[src/rtl/uart_rx_ovs.sv]
// Oversampling UART receiver: 2-flop synchronizer, start/data/parity/stop FSM, ready/valid output holding register.
// Optional parity checking is compiled in when the UART_RX_PARITY_EN macro is defined.
module uart_rx_ovs #(
    parameter int NB_DATA    = 8,
    parameter int OVS        = 16,
    parameter int NB_STOP    = 1,
    parameter int PARITY_ODD = 0
) (
    input  logic               i_clk,
    input  logic               i_rst,
    input  logic               i_tick,
    input  logic               i_rx,
    input  logic               i_ready,
    output logic [NB_DATA-1:0] o_data,
    output logic               o_valid,
    output logic               o_frame_err,
    output logic               o_parity_err,
    output logic               o_overrun,
    output logic               o_busy
);

    localparam int TW = $clog2(OVS);
    localparam int BW = $clog2(NB_DATA + 1);
    localparam logic [TW-1:0] HALF_LAST = TW'(OVS / 2 - 1);
    localparam logic [TW-1:0] FULL_LAST = TW'(OVS - 1);
    localparam logic [BW-1:0] DATA_LAST = BW'(NB_DATA - 1);
    localparam logic [BW-1:0] STOP_LAST = BW'(NB_STOP - 1);

    if ((NB_DATA < 5) || (NB_DATA > 9) || (OVS < 8) || (OVS > 32) || ((OVS % 2) != 0) ||
        (NB_STOP < 1) || (NB_STOP > 2) || (PARITY_ODD < 0) || (PARITY_ODD > 1)) begin : g_bad_cfg
        $error("uart_rx_ovs: illegal parameter value");
    end

    typedef enum logic [2:0] {
        IDLE   = 3'd0,
        START  = 3'd1,
        DATA   = 3'd2,
`ifdef UART_RX_PARITY_EN
        PARITY = 3'd3,
`endif
        STOP   = 3'd4
    } state_t;

`ifdef UART_RX_PARITY_EN
    localparam logic PAR_ODD = 1'(PARITY_ODD);

    function automatic logic parity_mismatch(input logic [NB_DATA-1:0] d, input logic b);
        return b ^ (^d) ^ PAR_ODD;
    endfunction
`endif

    logic               meta_q, sync_q, prev_q;
    logic [2:0]         vld_q;
    logic               fall_s;
    logic               accept_s;

    state_t             state_q;
    logic [TW-1:0]      tick_q;
    logic [BW-1:0]      bit_q;
    logic [NB_DATA-1:0] shreg_q;
    logic               ferr_res_q, perr_res_q, done_q, busy_q;

    logic [NB_DATA-1:0] data_q, data_d;
    logic               valid_q, valid_d;
    logic               ferr_q, ferr_d;
    logic               perr_q, perr_d;
    logic               ovr_q, ovr_d;

    // Line synchronizer; vld_q marks when prev_q holds a genuine line sample so
    // the reset value of the flops can never masquerade as a falling edge.
    always_ff @(posedge i_clk or posedge i_rst) begin
        if (i_rst) begin
            meta_q <= 1'b1;
            sync_q <= 1'b1;
            prev_q <= 1'b1;
            vld_q  <= 3'b000;
        end else begin
            meta_q <= i_rx;
            sync_q <= meta_q;
            prev_q <= sync_q;
            vld_q  <= {vld_q[1:0], 1'b1};
        end
    end

    assign fall_s = vld_q[2] & prev_q & ~sync_q;

    // Receive FSM: tick counting, bit sampling, error accumulation and frame-done pulse.
    always_ff @(posedge i_clk or posedge i_rst) begin
        if (i_rst) begin
            state_q    <= IDLE;
            tick_q     <= '0;
            bit_q      <= '0;
            shreg_q    <= '0;
            ferr_res_q <= 1'b0;
            perr_res_q <= 1'b0;
            done_q     <= 1'b0;
            busy_q     <= 1'b0;
        end else begin
            done_q <= 1'b0;
            case (state_q)
                IDLE: begin
                    tick_q <= '0;
                    bit_q  <= '0;
                    if (fall_s) begin
                        state_q    <= START;
                        busy_q     <= 1'b1;
                        ferr_res_q <= 1'b0;
                        perr_res_q <= 1'b0;
                    end else begin
                        busy_q <= 1'b0;
                    end
                end
                START: begin
                    if (i_tick) begin
                        if (tick_q == HALF_LAST) begin
                            tick_q <= '0;
                            if (sync_q) begin
                                state_q <= IDLE;
                                busy_q  <= 1'b0;
                            end else begin
                                state_q <= DATA;
                            end
                        end else begin
                            tick_q <= tick_q + TW'(1);
                        end
                    end
                end
                DATA: begin
                    if (i_tick) begin
                        if (tick_q == FULL_LAST) begin
                            tick_q  <= '0;
                            shreg_q <= {sync_q, shreg_q[NB_DATA-1:1]};
                            if (bit_q == DATA_LAST) begin
                                bit_q <= '0;
`ifdef UART_RX_PARITY_EN
                                state_q <= PARITY;
`else
                                state_q <= STOP;
`endif
                            end else begin
                                bit_q <= bit_q + BW'(1);
                            end
                        end else begin
                            tick_q <= tick_q + TW'(1);
                        end
                    end
                end
`ifdef UART_RX_PARITY_EN
                PARITY: begin
                    if (i_tick) begin
                        if (tick_q == FULL_LAST) begin
                            tick_q     <= '0;
                            perr_res_q <= parity_mismatch(shreg_q, sync_q);
                            state_q    <= STOP;
                        end else begin
                            tick_q <= tick_q + TW'(1);
                        end
                    end
                end
`endif
                STOP: begin
                    if (i_tick) begin
                        if (tick_q == FULL_LAST) begin
                            tick_q <= '0;
                            if (!sync_q) begin
                                ferr_res_q <= 1'b1;
                            end
                            if (bit_q == STOP_LAST) begin
                                bit_q   <= '0;
                                state_q <= IDLE;
                                busy_q  <= 1'b0;
                                done_q  <= 1'b1;
                            end else begin
                                bit_q <= bit_q + BW'(1);
                            end
                        end else begin
                            tick_q <= tick_q + TW'(1);
                        end
                    end
                end
                default: begin
                    state_q <= IDLE;
                    busy_q  <= 1'b0;
                end
            endcase
        end
    end

    // Holding register next state: load wins over accept, overrun only when nobody took the old frame.
    always_comb begin
        accept_s = valid_q & i_ready;
        data_d   = data_q;
        ferr_d   = ferr_q;
        perr_d   = perr_q;
        valid_d  = valid_q;
        ovr_d    = ovr_q;
        if (done_q) begin
            data_d  = shreg_q;
            ferr_d  = ferr_res_q;
            perr_d  = perr_res_q;
            valid_d = 1'b1;
            if (valid_q && !i_ready) begin
                ovr_d = 1'b1;
            end else if (accept_s) begin
                ovr_d = 1'b0;
            end else begin
                ovr_d = ovr_q;
            end
        end else if (accept_s) begin
            valid_d = 1'b0;
            ovr_d   = 1'b0;
        end else begin
            valid_d = valid_q;
            ovr_d   = ovr_q;
        end
    end

    // Output holding register.
    always_ff @(posedge i_clk or posedge i_rst) begin
        if (i_rst) begin
            data_q  <= '0;
            valid_q <= 1'b0;
            ferr_q  <= 1'b0;
            perr_q  <= 1'b0;
            ovr_q   <= 1'b0;
        end else begin
            data_q  <= data_d;
            valid_q <= valid_d;
            ferr_q  <= ferr_d;
            perr_q  <= perr_d;
            ovr_q   <= ovr_d;
        end
    end

    assign o_data       = data_q;
    assign o_valid      = valid_q;
    assign o_frame_err  = ferr_q;
    assign o_parity_err = perr_q;
    assign o_overrun    = ovr_q;
    assign o_busy       = busy_q;

endmodule

[config.mk]
export PLATFORM = ihp-sg13g2
export DESIGN_NAME = uart_rx_ovs
export DESIGN_NICKNAME = d
export VERILOG_FILES = /design/src/rtl/uart_rx_ovs.sv
export SDC_FILE = /design/constraint.sdc
export NUM_CORES = 1
export LEC_CHECK = 0
export BUFFER_PORTS_ARGS = -buffer_cell sg13g2_buf_2
export CORE_MARGIN = 24
export CORE_UTILIZATION = 40
export DETAILED_ROUTE_END_ITERATION = 12
export GPL_TIMING_DRIVEN = 0
export SLEW_MARGIN = 20
export SYNTH_ARGS = -nofsm -noshare
export SYNTH_HDL_FRONTEND = slang
export SYNTH_SLANG_ARGS = --single-unit
export TNS_END_PERCENT = 30
[constraint.sdc]
create_clock -name i_clk -period 1.2 [get_ports i_clk]
set_clock_uncertainty 0.15 [all_clocks]
set_input_delay 0.24 -clock i_clk [delete_from_list [all_inputs] [get_ports i_clk]]
set_output_delay 0.24 -clock i_clk [all_outputs]
set_load 0.02 [all_outputs]
==> results of run 1 <==
## where the power goes
group / internal (W) / total (W) / switching [W]
logic: 0.000139 / 0.000335 / 0.000195
registers: 0.00187 / 0.00192 / 0.0000504
clock network: 0.000277 / 0.000552 / 0.000275
## routing by layer
metal	global-route usage, %	vias to the layer above
Metal5	0	-
Metal4	0	0
Metal3	6.14	37
Metal2	10.3	588
Metal1	-	683
## sequential cells by signal, summed over array words and instances, names as in the netlist, 3 cells and up
signal / cells
bit_q: 4
o_data: 8
shreg_q: 8
state_q: 3
tick_q: 4
vld_q: 3
## path summary, 6_finish.rpt
path	end	cells past startpoint	from	slack (ns)
min in group asynchronous	tick_q[3]$_DFFE_PP0P_	2	i_rst	0.07
worst min-delay path	o_overrun$_DFF_PP0_	2	i_ready	0.03
worst max-delay path	shreg_q[0]$_DFFE_PP0P_	6	tick_q[2]$_DFFE_PP0P_	0.02
worst min register to register	vld_q[1]$_DFF_PP0_	0	vld_q[0]$_DFF_PP0_	0.04
max in group asynchronous	sync_q$_DFF_PP1_	4	i_rst	0.28
worst max register to register	shreg_q[0]$_DFFE_PP0P_	6	tick_q[2]$_DFFE_PP0P_	0.02
## cells in the mapped netlist
cell      count
a21o_1        4
a21oi_1      18
a221oi_1      3
a22oi_1       2
and2_1        3
and4_1        1
buf_1         6
buf_2         1
buf_8         1
dfrbpq_1     39
inv_1         9
mux2_1       16
nand2_1       7
nand2_2       1
nand2b_1      2
nand3_1       3
nand3b_1      2
nand4_1       6
nor2_1       12
nor2b_1       3
nor3_1        4
nor3_2        1
o21ai_1       9
or2_1         1
or4_1         2
tiehi         1
tielo         1
## stage by stage
step / setup TNS [ns] / area (sq um) / hold WS (ns) / setup WS (ns)
after CTS: 0 / 3610 / 0.0202 / 0.000283
after global routing: -0.158 / 3650 / 0.00370 / -0.0300
after detailed placement: -2.71 / 3370 / 0.0342 / -0.325
final: 0 / 3650 / 0.0267 / 0.0162
after floorplan: -0.706 / 3150 / 0.0336 / -0.0981
after global placement: -2.56 / 3290 / 0.0341 / -0.309
## worst max-delay path, stage by stage (launching register included)
cell and delay [ns]:
dfrbpq_2 0.19, and4_1 0.18, buf_8 0.09, nand2_2 0.06, nor3_2 0.12, buf_8 0.12, mux2_1 0.16
## timing repair
action                                  4_1_cts  5_1_grt
setup buffers                                 7        3
pin swaps                                     2        3
gates resized for setup                      12        7
hold buffers                                  1        0
endpoints found under the setup margin       13       18
endpoints found under the hold margin         1        0
## logic make-up (layout without fill, tap and decap cells)
group                  Yosys count  count (layout)
muxes                           16              16
buffers and inverters           17              64
AOI/OAI and AO/OA               36              36
DFF                             39              39
and+or+nand+nor                 48              48
other                            2               2
## layout make-up
cell class                 instances  area (sq um)
multi-input combinational        100          1120
fill                             428          3690
buffer                             7          70.8
sequential                        39          1920
timing repair buffer              38           339
clock inverter                     1          5.44
tie                                2          14.5
clock buffer                       9           131
inverter                           9          52.6
==> impl_metrics.json, run 1 <==
{
  "status": "finished clean",
  "root_buffer": "buf_4",
  "insertion_delay_ns": 0.22,
  "post-route-util_pct": 49.7,
  "cts_sinks": 39,
  "rsz0062_at_grt": "true",
  "maxSlewHeadroom_pct": 90.5,
  "worstMarginPinSlew_ns": 0.237,
  "synthCells": 158,
  "p_per_area_mw_per_mm2": 768,
  "cts_buffers": 9,
  "layout_commonest_cell": "dfrbpq_1",
  "yosys_warnings": 1,
  "fanout_violations": 0,
  "gp_congestion": 0.463,
  "num_rows": 22,
  "grt_usage_pct": 4.00,
  "synthMuxAreaShare_pct": 9.23,
  "dp_cells": 185,
  "nets": 211,
  "metal2Wirelength_microns": 2550,
  "grt_pass1_vias": 1321,
  "cp_max_fo": 8,
  "vias": 1308,
  "core_area_sq_mm": 0.00734,
  "die_w_microns": 137,
  "die_h_microns": 137,
  "wl_microns": 5020,
  "synth-simple-area-share_pct": 14.1,
  "path_class": "register to register",
  "tritoncts": "done",
  "synth_xor_area_share_pct": 0,
  "antenna_found_initial": 0,
  "drt-pass1-iter-count": 4,
  "wl_metal3_microns": 2270,
  "vias_per_cell": 6.38,
  "dp.final_hpwl_microns": 3620,
  "grt_pass1_wl_microns": 8100,
  "drc": 0,
  "synth_cell_type_count": 27,
  "leakagePower_nw": 249,
  "max_freq_mhz": 845,
  "totalPowerFinal_w": 0.00280,
  "io_buffers": 16,
  "drt_iter0_markers": 73,
  "synth_nets": 163,
  "nWellTaps": 0,
  "grt_max_degree": 9,
  "synth.top_cell.area_share_pct": 60.7,
  "area_delta_synth_final_pct": 16.0,
  "arrival_ns": 1.14,
  "ys_seq_elements": 39,
  "hold_violations": 0,
  "period_share_pct": 98.7,
  "wl_metal4_microns": 197,
  "synth_area_leaders": "dfrbpq_1, mux2_1, a21oi_1",
  "drive_above_1_share_pct": 23.4,
  "layout.cells.non_filler": 205,
  "die_area_sq_mm": 0.0187,
  "clockBufferDepth": 2,
  "num_antenna_cells": 0,
  "wire_per_inst_microns": 24.5,
  "final_antenna_net_count": 0,
  "cts_max_level": 3,
  "ios": 18,
  "maxCapViolations": 0,
  "start_util_pct": 42.8,
  "post-route-min-period_ns": 1.18,
  "mostFrequentLayoutCells": "dfrbpq_1, buf_2, buf_1, a21oi_1, mux2_1",
  "synth_comb_area_leader": "simple AND/OR/NAND/NOR gates",
  "maxSlewViolCount": 0,
  "critPathLaunchType": "register",
  "ys_seq_area_share_pct": 60.7,
  "gr-total-overflow": 0,
  "min_path_type": "input pin to register",
  "path_clk_slew_ns": 0.04,
  "setup.worst_path.end_class": "register",
  "worstPathRequired_ns": 1.16,
  "setup_viol": 0,
  "netlist_area_sq_mm": 0.00315,
  "avgSynthCellArea_sq_um": 19.9,
  "synth_compound_area_share_pct": 11.5,
  "topRoutingLayerUsed": "Metal4",
  "yosysTopAreaCell": "dfrbpq_1",
  "vdd_drop_max_mv": 9.41
}
No activity file was read; power rests on OpenSTA's default activity.
==> inputs of run 2 (changes only) <==
- BUFFER_PORTS_ARGS: -buffer_cell sg13g2_buf_2 -> -buffer_cell sg13g2_buf_4
- CORE_UTILIZATION: 40 -> 41
==> run 2 against run 1 <==
Net effect:
- largest cell class unchanged
- worst hold slack better by 0.020 ns
- register-to-register slack better by 0.02 ns
- cell count is 0.49% lower
- sequential cell count stayed put
==> impl_metrics.json, run 2 (synthesized netlist as in run 1, its figures left out) <==
{
  "r2r-start": "tick_q[2]$_DFFE_PP0P_",
  "hold_violations": 0,
  "final_antenna_net_count": 0,
  "drt-pass1-iter-count": 4,
  "grt_usage_pct": 4.08,
  "clockBufferDepth": 2,
  "insertion_delay_ns": 0.22,
  "die_area_sq_mm": 0.0184,
  "p_per_area_mw_per_mm2": 749,
  "drc": 0,
  "ff2ff_setup_slack_ns": 0.03,
  "placed_cell_area_sq_mm": 0.00346,
  "cp_max_fo": 8,
  "fanout_violations": 0,
  "cts_sinks": 39,
  "nets": 210,
  "ios": 18,
  "worstPathRequired_ns": 1.15,
  "p_sw_w": 0.000525,
  "num_antenna_cells": 0,
  "vias_per_cell": 6.48,
  "path_class": "register to register",
  "vdd_drop_max_mv": 3.92,
  "gr-total-overflow": 0,
  "maxSlewHeadroom_pct": 90.4,
  "r2r_cells": 6,
  "num_rows": 22,
  "grt_max_degree": 9,
  "nWellTaps": 0,
  "die_w_microns": 136,
  "totalPowerFinal_w": 0.00283,
  "maxCapViolations": 0,
  "internal_power_w": 0.00230,
  "arrival_ns": 1.12,
  "grt_pass1_wl_microns": 8210,
  "drt_iter0_markers": 76,
  "switching_share_pct": 18.6,
  "cts_buffers": 9,
  "crit_start": "tick_q[2]$_DFFE_PP0P_",
  "layout_commonest_cell": "dfrbpq_1",
  "mostFrequentLayoutCells": "dfrbpq_1, buf_4, a21oi_1, mux2_1, buf_1",
  "vias": 1321,
  "period_share_pct": 97.2,
  "start_util_pct": 43.3,
  "post-route-min-period_ns": 1.17,
  "maxSlewViolCount": 0,
  "setup_viol": 0,
  "r2r_end": "shreg_q[1]$_DFFE_PP0P_",
  "leakagePower_nw": 245,
  "final_area_sq_mm": 0.00377,
  "setup-tns-final_ns": 0,
  "post-route-util_pct": 51.9,
  "io_buffers": 16,
  "power_frac_seq_pct": 66.9,
  "cts_max_level": 3,
  "min_path_type": "register to register",
  "rsz0062_at_grt": "true",
  "status": "finished clean",
  "area_delta_synth_final_pct": 19.9,
  "critPathLaunchType": "register",
  "wire_per_inst_microns": 24.9,
  "max_freq_mhz": 858,
  "tritoncts": "done",
  "wl_microns": 5080,
  "pwr-share-comb_pct": 13.5,
  "gp_congestion": 0.449,
  "worstMarginPinSlew_ns": 0.240,
  "core_area_sq_mm": 0.00726,
  "root_buffer": "buf_4",
  "grt_pass1_vias": 1358,
  "pwr-share-clk_pct": 19.6,
  "die_h_microns": 136,
  "critPathCapture": "shreg_q[1]$_DFFE_PP0P_",
  "setup.worst_path.end_class": "register",
  "drive_above_1_share_pct": 25.0,
  "antenna_found_initial": 0,
  "dp.final_hpwl_microns": 3750,
  "path_clk_slew_ns": 0.04
}
[run 2: cell types whose count changed in the layout (fill, tap and decap cells not counted), sizes merged]
cell,previous run,this run
buf,53,51
dlygate4sd3,1,2
[run 2: worst min path at each step]
stage                       startpoint                   to  cells past startpoint
floorplan             meta_q$_DFF_PP1_     sync_q$_DFF_PP1_                      0
global placement      meta_q$_DFF_PP1_     sync_q$_DFF_PP1_                      0
detailed placement    meta_q$_DFF_PP1_     sync_q$_DFF_PP1_                      0
CTS                            i_ready  o_overrun$_DFF_PP0_                      2
global route        vld_q[0]$_DFF_PP0_   vld_q[1]$_DFF_PP0_                      0
finish                meta_q$_DFF_PP1_     sync_q$_DFF_PP1_                      0
[run 2: metal layers]
layer	vias to the layer above	global-route usage (%)	routed length (microns)
Metal1	680	-	-
Metal4	0	0	160
Metal3	38	6.54	2210
Metal2	603	10.2	2720
Metal5	-	0	0
[run 2: power groups by stage]
stage / Sequential (W) / Combinational [W] / Clock [W]
3_5_place_dp: 0.00192 / 0.000302 / 0
6_report: 0.00189 / 0.000381 / 0.000555
2_1_floorplan: 0.00192 / 0.000200 / 0
3_3_place_gp: 0.00192 / 0.000278 / 0
5_1_grt: 0.00190 / 0.000424 / 0.000617
4_1_cts: 0.00189 / 0.000357 / 0.000567
[run 2: metrics by stage]
step / setup slack [ns] / hold slack (ns) / instances
3_5_place_dp: -0.310 / 0.0363 / 185
4_1_cts: 0.00259 / 0.0149 / 201
5_1_grt: -0.0220 / 0.0525 / 204
2_1_floorplan: -0.0981 / 0.0336 / 158
6_report: 0.0341 / 0.0463 / 204
3_3_place_gp: -0.302 / 0.0340 / 174
[run 2: final cells by class]
cell class | count | area (sq um)
clock buffers | 9 | 131
repair buffers | 36 | 450
plain buffers | 8 | 81.6
flip-flops and latches | 39 | 1920
multi-input cells | 100 | 1120
fillers | 384 | 3490
clock inverters | 1 | 5.44
tie cells | 2 | 14.5
inverters | 9 | 52.6
[run 2: repair_timing]
action                     4_1_cts  5_1_grt
setup buffers                    5        2
pin swaps                        2        4
cloned                           0        0
hold endpoints to repair         1        1
setup endpoints to repair       13       20
hold buffers                     1        1
resized for setup               13        9
[run 2: critical path: stages (launching register included)]
cell      delay (ns)
dfrbpq_2        0.19
and4_1          0.17
buf_8           0.08
nand2_2         0.06
nor3_2          0.12
buf_8           0.12
mux2_1          0.16
